`src/rtl/fpga_lib_pkg.sv`:
```
// fpga_lib_pkg: shared types and constants for the fpga_lib debounce blocks.
//   db_state_t : debounce FSM state encoding
//   DB_CNT_W   : width of the consecutive-sample debounce counter
//   width_for  : bits needed to hold a value (minimum 1); used to size timers
package fpga_lib_pkg;

   typedef enum logic [1:0] {
      STABLE_LO = 2'd0,
      CHK_HI    = 2'd1,
      STABLE_HI = 2'd2,
      CHK_LO    = 2'd3
   } db_state_t;

   localparam int unsigned DB_CNT_W = 16;

   function automatic int unsigned width_for(input int unsigned value);
      int unsigned w;
      w = 1;
      for (int unsigned i = 1; i < 32; i++) begin
         if ((value >> i) != 0) w = i + 1;
      end
      return w;
   endfunction

endpackage

```
`src/rtl/long_press_timer.sv`:
```
// long_press_timer: saturating one-shot hold timer.
// Counts cycles while run is high; fire pulses for one cycle when the count
// reaches HOLD_CYCLES-1, then the timer saturates so it fires once per run
// period. Dropping run clears the timer.
// Ports:
//   sys_clk : clock
//   rst_n   : synchronous active-low reset
//   run     : hold condition; timer is held at 0 while low
//   fire    : one-cycle registered pulse
module long_press_timer
   import fpga_lib_pkg::*;
#(
   parameter int unsigned HOLD_CYCLES = 50000
) (
   input  logic sys_clk,
   input  logic rst_n,
   input  logic run,
   output logic fire
);

   localparam int unsigned TW = width_for(HOLD_CYCLES);
   localparam logic [TW-1:0] LAST = TW'(HOLD_CYCLES - 1);
   // One past LAST marks "already fired" so the pulse cannot repeat.
   localparam logic [TW-1:0] DONE = TW'(HOLD_CYCLES);

   logic [TW-1:0] timer;

   always_ff @(posedge sys_clk) begin
      if (!rst_n || !run) begin
         timer <= '0;
         fire  <= 1'b0;
      end else if (timer == LAST) begin
         timer <= DONE;
         fire  <= 1'b1;
      end else begin
         fire <= 1'b0;
         if (timer != DONE) timer <= timer + TW'(1);
      end
   end

endmodule

```
`src/rtl/debounce_edge_detect.sv`:
```
// debounce_edge_detect: glitch filter and edge detector for an already
// synchronized level in the sys_clk domain.
// i_level must flip for DEBOUNCE_CYCLES consecutive samples before o_level
// follows; o_rise/o_fall pulse for one cycle together with the new level,
// and o_edge_cnt counts rises (wrapping).
// Optional: define LONG_PRESS_EN to enable o_long, a one-shot pulse after
// o_level has been high for LONG_CYCLES cycles; otherwise o_long is 0.
// Ports:
//   sys_clk    : clock
//   rst_n      : synchronous active-low reset
//   i_level    : synchronized input level
//   i_cnt_clr  : synchronous clear of o_edge_cnt
//   o_level    : debounced level
//   o_rise     : one-cycle pulse on o_level 0->1
//   o_fall     : one-cycle pulse on o_level 1->0
//   o_edge_cnt : wrapping count of o_rise events
//   o_long     : one-cycle long-press pulse
module debounce_edge_detect
   import fpga_lib_pkg::*;
#(
   parameter int unsigned DEBOUNCE_CYCLES = 1000,
   parameter logic        RESET_LEVEL     = 1'b0,
   parameter int unsigned EDGE_CNT_W      = 8,
   parameter int unsigned LONG_CYCLES     = 50000
) (
   input  logic                  sys_clk,
   input  logic                  rst_n,
   input  logic                  i_level,
   input  logic                  i_cnt_clr,
   output logic                  o_level,
   output logic                  o_rise,
   output logic                  o_fall,
   output logic [EDGE_CNT_W-1:0] o_edge_cnt,
   output logic                  o_long
);

   if (DEBOUNCE_CYCLES < 1 || DEBOUNCE_CYCLES > 65535 || LONG_CYCLES < 1) begin : g_bad_params
      $error("debounce_edge_detect: parameter out of range");
   end

   localparam logic [DB_CNT_W-1:0] LAST = DB_CNT_W'(DEBOUNCE_CYCLES - 1);
   localparam db_state_t RESET_STATE = RESET_LEVEL ? STABLE_HI : STABLE_LO;

   db_state_t             state, state_nx;
   logic [DB_CNT_W-1:0]   cnt, cnt_nx;
   logic                  rise_nx, fall_nx, level_nx;
   logic [EDGE_CNT_W-1:0] edge_nx;

   always_ff @(posedge sys_clk) begin
      if (!rst_n) begin
         state      <= RESET_STATE;
         cnt        <= '0;
         o_level    <= RESET_LEVEL;
         o_rise     <= 1'b0;
         o_fall     <= 1'b0;
         o_edge_cnt <= '0;
      end else begin
         state      <= state_nx;
         cnt        <= cnt_nx;
         o_level    <= level_nx;
         o_rise     <= rise_nx;
         o_fall     <= fall_nx;
         o_edge_cnt <= edge_nx;
      end
   end

   always_comb begin
      state_nx = state;
      cnt_nx   = '0;
      rise_nx  = 1'b0;
      fall_nx  = 1'b0;
      unique case (state)
         STABLE_LO: begin
            if (i_level) begin
               if (DEBOUNCE_CYCLES == 1) begin
                  state_nx = STABLE_HI;
                  rise_nx  = 1'b1;
               end else begin
                  state_nx = CHK_HI;
                  cnt_nx   = DB_CNT_W'(1);
               end
            end
         end
         CHK_HI: begin
            if (!i_level) begin
               state_nx = STABLE_LO;
            end else if (cnt == LAST) begin
               state_nx = STABLE_HI;
               rise_nx  = 1'b1;
            end else begin
               cnt_nx = cnt + DB_CNT_W'(1);
            end
         end
         STABLE_HI: begin
            if (!i_level) begin
               if (DEBOUNCE_CYCLES == 1) begin
                  state_nx = STABLE_LO;
                  fall_nx  = 1'b1;
               end else begin
                  state_nx = CHK_LO;
                  cnt_nx   = DB_CNT_W'(1);
               end
            end
         end
         CHK_LO: begin
            if (i_level) begin
               state_nx = STABLE_HI;
            end else if (cnt == LAST) begin
               state_nx = STABLE_LO;
               fall_nx  = 1'b1;
            end else begin
               cnt_nx = cnt + DB_CNT_W'(1);
            end
         end
         default: state_nx = RESET_STATE;
      endcase

      // The stable level is a function of state: CHK_LO still reports high.
      level_nx = (state_nx == STABLE_HI) || (state_nx == CHK_LO);

      // Clear takes effect first so a coincident rise lands on 1.
      edge_nx = i_cnt_clr ? '0 : o_edge_cnt;
      if (rise_nx) edge_nx = edge_nx + EDGE_CNT_W'(1);
   end

`ifdef LONG_PRESS_EN
   long_press_timer #(
      .HOLD_CYCLES(LONG_CYCLES)
   ) u_long_press_timer (
      .sys_clk(sys_clk),
      .rst_n  (rst_n),
      .run    (state == STABLE_HI),
      .fire   (o_long)
   );
`else
   assign o_long = 1'b0;
`endif

endmodule

```
`config.mk`:
```
export PLATFORM = asap7
export DESIGN_NAME = debounce_edge_detect
export DESIGN_NICKNAME = d
export VERILOG_FILES = /design/src/rtl/fpga_lib_pkg.sv /design/src/rtl/long_press_timer.sv /design/src/rtl/debounce_edge_detect.sv
export SDC_FILE = /design/constraint.sdc
export NUM_CORES = 1
export LEC_CHECK = 0
export ABC_AREA = 1
export CELL_PAD_IN_SITES_DETAIL_PLACEMENT = 1
export CELL_PAD_IN_SITES_GLOBAL_PLACEMENT = 1
export CORE_MARGIN = 2
export CORE_UTILIZATION = 45
export CORNER = BC
export CTS_BUF_LIST = BUFx16f_ASAP7_75t_R
export DETAILED_ROUTE_END_ITERATION = 8
export DONT_BUFFER_PORTS = 1
export MAX_ROUTING_LAYER = M5
export PLACE_DENSITY = 0.74
export SYNTH_ARGS = -nofsm -noshare
export SYNTH_HDL_FRONTEND = slang
export SYNTH_HIERARCHICAL = 1
export SYNTH_MINIMUM_KEEP_SIZE = 0
export SYNTH_SLANG_ARGS = --single-unit
```
`constraint.sdc`:
```
# times in ps, capacitances in fF
create_clock -name sys_clk -period 190 [get_ports sys_clk]
set_input_delay 19 -clock sys_clk [delete_from_list [all_inputs] [get_ports sys_clk]]
set_output_delay 19 -clock sys_clk [all_outputs]
set_load 1 [all_outputs]
```
# Word level (Yosys, flattened, before mapping)
# Index checks and enable logic that the tools add are counted.
[classes]
n_addsub = 2
multipliers = 0
n_div = 0
magnitude_cmp = 0
eq_ne = 6
shifts = 0
n_mux = 18
bitwise = 2
reduce_logical = 3
[op_table]
columns = ["cell", "n"]
rows = [
  ["case mux 16 bit (4 select lines)", 1],
  ["two-way mux 16 bit", 3],
  ["adder 16 x 1 -> 16 bit (second input constant)", 1],
  ["equality test 16 x 10 -> 1 bit (second input constant)", 1],
  ["two-way mux 8 bit", 2],
  ["two-way mux 2 bit", 6],
  ["adder 8 x 1 -> 8 bit (second input constant)", 1],
  ["equality test 2 bit (second input constant)", 4],
  ["case mux 2 bit (4 select lines)", 1],
  ["two-way mux 1 bit", 5],
  ["OR reduction 3 bit", 1],
  ["equality test 2 x 1 -> 1 bit (second input constant)", 1],
  ["zero test 2 bit", 1],
  ["NOT 1 bit", 2],
  ["logical OR 1 bit", 1],
]
[word_totals]
regBits = 29
latch_bits = 0
mem_bits_rw = 0
rom_bits = 0
input_bits = 4
word_cells = 37
n_memories = 0

# Depth between registers and ports, before layout
# Gate-level depths: netlist of the first run.
[logic_depth]
depth_word = 6
ltp_mapped = 10

# Worst setup path before layout of the first run
# No wires, ideal clock.
[synth_path]
path_type = "register to register"
start = "register cnt[3]"
end = "register cnt[13]"
setup_time_ps = 15.2
arrival_time_ps = 172.4
required_time_ps = 174.8
path_slack_ps = 2.3
stages_incl_launch_ff = 10
n_path_buf = 1
period_less_slack_ps = 187.7
path_cell_list = "DFFHQNx1 NAND2x2 NOR2x2 NAND2x2 NOR2x2 INVx4 NAND2x2 INVx4 BUFx12f AND3x2"
[synth_between]
elab_chain_cells = 4
elab_cells_between_ends = 6
classes_between = "add/sub (1); eq/ne (1); mux (4)"
[synth_lines]
columns = ["element", "line_no", "text"]
rows = [
  ["start: declaration", "debounce_edge_detect.sv:45", "logic [DB_CNT_W-1:0] cnt, cnt_nx;"],
  ["start signal: assignment", "debounce_edge_detect.sv:59", "cnt <= cnt_nx;"],
  ["adder 16 x 1 -> 16 bit / equality test 16 x 10 -> 1 bit (equally long branches)", "-", ""],
  ["two-way mux 16 bit (*)", "debounce_edge_detect.sv:87, debounce_edge_detect.sv:108", ""],
  ["two-way mux 16 bit, on equally long branches", "debounce_edge_detect.sv:106, debounce_edge_detect.sv:85", ""],
  ["case mux 16 bit (4 select lines) (*)", "debounce_edge_detect.sv:72", "unique case (state)"],
]
# Every way passes the cells marked *; elsewhere a longest branch is shown, timed or not.
# A chain may end at the register's enable or synchronous reset.

# Worst setup path after layout of the first run
[layout_path]
start = "register cnt[11]"
end = "register o_edge_cnt[2]"
[layout_between]
elab_chain_cells = 5
[layout_lines]
columns = ["element", "line_no", "text"]
rows = [
  ["equality test 16 x 10 -> 1 bit", "debounce_edge_detect.sv:87", "end else if (cnt == LAST) begin"],
  ["two-way mux 1 bit", "debounce_edge_detect.sv:87", ""],
  ["two-way mux 1 bit", "debounce_edge_detect.sv:85", "if (!i_level) begin"],
  ["two-way mux 1 bit", "debounce_edge_detect.sv:72", ""],
  ["two-way mux 8 bit", "debounce_edge_detect.sv:123", "if (rise_nx) edge_nx = edge_nx + EDGE_CNT_W'(1);"],
  ["end signal: assignment", "debounce_edge_detect.sv:63", "o_edge_cnt <= edge_nx;"],
  ["end: declaration", "debounce_edge_detect.sv:33", "output logic [EDGE_CNT_W-1:0] o_edge_cnt,"],
]
# No other way between the ends.

==> results.cfg, run 1 <==
[status]
status = completed

[floorplanning]
core_um2 = 54.33
dieArea_um2 = 133.4
fp.dieW_um = 11.55
fp-row-count = 27
die_height_um = 11.55
initial_core_util_pct = 47.24
ios = 16

[clock_network]
cts.htree.levels = 1
clk_latency_ps = 30
cts_root_buffer = BUFx16f
post-cts-setup-buffers = 0
clock-sinks = 28
cts_tree = built
cts_buffers = 3
clockBufferDepth = 2
path_clk_slew_ps = 10

[yosys]
synthFlopType = DFFHQNx1
synth_top_area_share_pct = 31.82
synth_area_um2 = 25.66
avgSynthCellArea_um2 = 0.1258
synth_top_area_cell = DFFHQNx1
yosysMostFrequentCell = INVx1
synthArstFlopShare_pct = 0
ys_ff_latch = 28
yosysSeqAreaShare_pct = 31.82
synthCells = 204
ys_warn_count = 32
synth_area_leaders = DFFHQNx1, NOR2x1, NAND2x1, NAND2x2, INVx1
synth_common_cells = INVx1, DFFHQNx1, NOR2x1
yosysUniqueCellTypes = 33
synth_fp_nets = 208

[timing]
slew_headroom_pct = 83.13
rsz0062_at_grt = false
fin_tns_setup_ps = 0
worst_pin_slew_ps = 53.98
finalMaxSlewViolations = 0
skew_ps = 1.611
setup_viol = 0
fin_crit_sh_pct = 95.47
max_freq_ghz = 5.513
period_needed_ps = 181.4
hold_violations = 0
setup_ws_ps = 8.604

[critical_path]
max_stage_delay_ps = 50
end_kind = flop
cpMaxStageDelayCell = DFFHQNx1
critPathKind = flop to flop
worstPathRequired_ps = 208
worst_setup_path_start_kind = flop
worstPathCellList = NAND2x1 -> INVx1 -> NAND2x1 -> NOR2x1 -> NAND2x2 -> NOR2x1 -> INVx1 -> OAI21x1 -> AOI21x1
cp_data_arrival_time_ps = 199
path_max_fanout = 6

[power_and_ir_drop]
powerDensity_nw_per_um2 = 16450
p_leak_nw = 17.86
peakVddDrop_v = 0.005038

[global_route]
grt_max_degree = 16
grt_overflow = 0
grt_first_pass_wirelength_um = 751
grt_pass1_vias = 1578
grt_use_total_pct = 5.554

[cells_and_area]
fillers = 383
num-nets-final = 220
antennaDiodeCount = 0
syn_to_final_growth_pct = 11.65
final_layout_size_suffix_gt1_share_pct = 29.77

[route]
dr.pass1.iters = 2
ant_nets = 0
drc = 0
vias_per_cell = 5.684
routed_wl_um = 441
post_drt_wl_per_cell_um = 1.639
drt_iter0_drc = 17
vias = 1529

[placed_design]
place_ws_ps = 11.34
globalplace.congestion = 0.5758
dp_hpwl_um = 358.8
io_buffers = 0

[job]
drv_cap = 0

[worst_hold_path]
hp-class = input pin to flop
[power by group]
part	switching [mW]	internal [mW]
combinational	0.00951	0.00568
sequential	0.00114	0.224
clock	0.0848	0.146
total	0.0955	0.376
[worst paths after layout]
kind	startpoint	end	slack (ps)	depth (start not counted)
hold / removal	i_cnt_clr	o_edge_cnt[4]	2	3
hold reg to reg	cnt[14]	cnt[14]	42	1
setup reg to reg	cnt[11]	o_edge_cnt[2]	9	9
setup / recovery	cnt[11]	o_edge_cnt[2]	9	9
[cell type report]
| class | instances | area, um2 | area share, % |
|---|---|---|---|
| Multi-Input combinational cell | 133 | 15.02 | 52.42 |
| Sequential cell | 28 | 8.179 | 28.55 |
| Inverter | 36 | 1.720 | 6.005 |
| Tap cell | 54 | 1.575 | 5.496 |
| Timing Repair Buffer | 13 | 1.094 | 3.817 |
| Clock buffer | 3 | 0.9623 | 3.359 |
| Clock inverter | 1 | 0.05832 | 0.2036 |
| Tie cell | 1 | 0.04374 | 0.1527 |
[routing by layer]
layer / vias to the layer above / track usage [%] / wire length, um
M1: 650 / - / -
M2: 824 / 9.492 / 192
M3: 41 / 8.337 / 206
M4: 14 / 1.535 / 28
M5: 0 / 1.334 / 13
M6: 0 / - / 0
M7: - / - / 0
[sequential cells by signal (all words and copies together) (netlist names)]
register and flops:
cnt 16, o_edge_cnt 8, o_fall 1, o_rise 1, state 2
[through the flow]
| stage | hold WS [ps] | util, % | cells | total power, mW | instance area (um2) |
|---|---|---|---|---|---|
| detailed placement | 20.05 | 50.43 | 262 | 0.2435 | 27.40 |
| finish | 1.864 | 52.74 | 269 | 0.4714 | 28.65 |
| global route | 3.299 | 52.74 | 269 | 0.4807 | 28.65 |
| floorplan | 27.56 | - | 204 | 0.2462 | 25.66 |
| CTS | 1.474 | 52.71 | 269 | 0.4734 | 28.64 |
| global placement | 19.58 | 50.43 | 262 | 0.2433 | 27.40 |
[critical path, delay by kind of cell, from the launching register on]
kind | cells | cell delay (ps)
buffers and inverters | 2 | 24
AOI/OAI and AO/OA | 2 | 19
DFF | 1 | 50
and+or+nand+nor | 5 | 75
[cell families (layout without fill, tap and decap cells)]
logic type | count (synthesis) | in the layout | share of synthesized area [%]
xor+xnor | 3 | 3 | 1.875
simple gates | 108 | 108 | 46.48
buf+inv | 42 | 53 | 9.489
flops | 28 | 28 | 31.82
compound gates | 22 | 22 | 10.17
other cells | 1 | 1 | 0.1705
[cell usage in the layout, fill, tap and decap left out, types with 4 or more instances in the layout]
cell type,count
NAND2x1,24
BUFx3,10
NOR2x1,27
INVx1,32
AND2x2,5
AND3x4,5
NAND3x1,6
AND3x2,4
DFFHQNx1,27
NAND2x2,10
NOR2x2,7
OAI21x1,6
AND3x1,8
AOI21x1,7
[timing repair]
| action | in CTS | in global routing |
|---|---|---|
| endpoints found under the setup margin | 0 | 1 |
| resized for setup | 0 | 1 |
| hold buffers | 3 | 0 |
| endpoints found under the hold margin | 9 | 0 |
No activity file was read; power rests on OpenSTA's default activity.
==> run 2, diff against run 1 <==
--- a/config.mk
+++ b/config.mk
@@ -15,7 +15,7 @@
 export DETAILED_ROUTE_END_ITERATION = 8
 export DONT_BUFFER_PORTS = 1
 export MAX_ROUTING_LAYER = M5
-export PLACE_DENSITY = 0.74
+export PLACE_DENSITY = 0.77
 export SYNTH_ARGS = -nofsm -noshare
 export SYNTH_HDL_FRONTEND = slang
 export SYNTH_HIERARCHICAL = 1
==> run 2 against run 1 <==
- hold slack got worse by 1.1 ps
- combinational power hardly changed
- die area did not move
- clock skew increased by 0.21 ps
- design area down 0.56%
- via count rose by 2.1%
- utilization decreased by 0.30 points
- power fell by 0.32%
- critical path depth is the same
- global-route usage hardly changed
- first-iteration DRC count unchanged
- sequential power hardly changed
==> results.cfg, run 2 (synthesis results as in run 1) <==
[status]
status = completed

[critical_path]
end_kind = flop
critPathKind = flop to flop
cp_top_family = simple AND/OR/NAND/NOR gates
worst-path-buf-inv = 2
reg2reg_slack_ps = 9
max_stage_delay_ps = 49
cp-startpoint = cnt[11]
worst_setup_path_start_kind = flop
path_max_fanout = 6
reg2reg_to = o_edge_cnt[3]
worstPathCellList = NAND2x1 -> INVx1 -> NAND2x1 -> NOR2x1 -> NAND2x2 -> NOR2x1 -> INVx1 -> OAI21x1 -> AOI21x1
worstPathRequired_ps = 208
reg2reg_depth = 9
r2r_start = cnt[11]
crit_end = o_edge_cnt[3]
cp.depth = 9
cpMaxStageDelayCell = DFFHQNx1
cp_data_arrival_time_ps = 198

[power_and_ir_drop]
powerDensity_nw_per_um2 = 16490
p_total_mw = 0.4699
p_leak_nw = 17.59
peakVddDrop_v = 0.005157

[cells_and_area]
final_cell_area_um2 = 28.49
antennaDiodeCount = 0
final_common_cell = INVx1
num-nets-final = 218
largest_register_ffs = 16
regMostFlops = cnt
syn_to_final_growth_pct = 11.02
layout_common_cells = INVx1, NOR2x1, DFFHQNx1
final_layout_size_suffix_gt1_share_pct = 29.58
largestRegisters = cnt x16, o_edge_cnt x8, state x2

[floorplanning]
die_height_um = 11.55
dieArea_um2 = 133.4
initial_core_util_pct = 47.24
fp.dieW_um = 11.55
core_um2 = 54.33
fp-row-count = 27
ios = 16

[timing]
finalMaxSlewViolations = 0
slew_headroom_pct = 83.22
setup_viol = 0
hold_slack_ps = 0.7140
period_needed_ps = 180.8
max_freq_ghz = 5.532
setup_ws_ps = 9.238
rsz0062_at_grt = false
hold_violations = 0
fin_tns_setup_ps = 0
fin_crit_sh_pct = 95.14
worst_pin_slew_ps = 53.68
skew_ps = 1.821

[route]
dr.pass1.iters = 3
vias_per_cell = 5.846
wl_m2_um = 186
ant_nets = 0
routed-wl-m3_um = 229
vias = 1561
drt_iter0_drc = 17
post_drt_wl_per_cell_um = 1.685
m4WireLength_um = 18
drc = 0
routed_wl_um = 450

[placed_design]
io_buffers = 0
place_ws_ps = 6.238
dp_hpwl_um = 358.9
globalplace.congestion = 0.5674
placement.cell_area_um2 = 27.22

[clock_network]
clk_latency_ps = 30
clock-sinks = 28
cts_root_buffer = BUFx16f
path_clk_slew_ps = 10
cts_tree = built
cts.htree.levels = 1
clockBufferDepth = 2
cts_buffers = 3

[job]
drv_cap = 0

[global_route]
grt_overflow = 0
grt_max_degree = 16
grt_first_pass_wirelength_um = 756
grt_use_total_pct = 5.587
grt_pass1_vias = 1635

[worst_hold_path]
hp-class = input pin to flop
-- run 2: what timing repair did --
action / CTS / global route
hold buffers: 3 / 0
setup buffers: 0 / 0
endpoints found under the hold margin: 8 / 0
resized for setup: 0 / 2
endpoints found under the setup margin: 0 / 2
-- run 2: tightest hold or removal path, cell delays in order --
cell and delay, ps:
INVx1 6, AOI22x1 8, NOR3x1 7
-- run 2: how the worst min path moves through the flow --
stage	end	depth (start not counted)	slack, ps	startpoint
CTS	o_edge_cnt[7]	3	0.03	i_cnt_clr
floorplan	o_fall	2	28	i_level
global placement	o_edge_cnt[1]	2	20	rst_n
global route	o_edge_cnt[4]	3	3	i_cnt_clr
detailed placement	o_edge_cnt[1]	2	20	rst_n
finish	o_edge_cnt[4]	3	0.7	i_cnt_clr
-- run 2: report_power, final --
part	switching, mW	internal [mW]	total, mW
Combinational	0.00941	0.00567	0.0151
Sequential	0.00119	0.224	0.225
Clock	0.0834	0.146	0.230
-- run 2: cell type report --
type / count / area, um2
Clock buffer: 3 / 0.9623
Sequential cell: 28 / 8.194
Multi-Input combinational cell: 133 / 15.02
Fill cell: 370 / 25.84
Inverter: 36 / 1.720
Tie cell: 1 / 0.04374
Timing Repair Buffer: 11 / 0.9185
Clock inverter: 1 / 0.05832
Tap cell: 54 / 1.575
-- run 2: metal layers --
metal / up-vias / share of wire, % / GRT usage, %
M5: 0 / 3.3 / 1.364
M2: 859 / 41 / 9.124
M7: - / 0 / -
M6: 0 / 0 / -
M3: 42 / 51 / 9.126
M4: 14 / 4.0 / 1.033
M1: 646 / - / -
-- run 2: metrics by stage --
| step | cells | utilization (%) |
|---|---|---|
| 2_1_floorplan | 204 | - |
| 3_3_place_gp | 260 | 50.11 |
| 3_5_place_dp | 260 | 50.11 |
| 4_1_cts | 267 | 52.39 |
| 5_1_grt | 267 | 52.44 |
| 6_report | 267 | 52.44 |
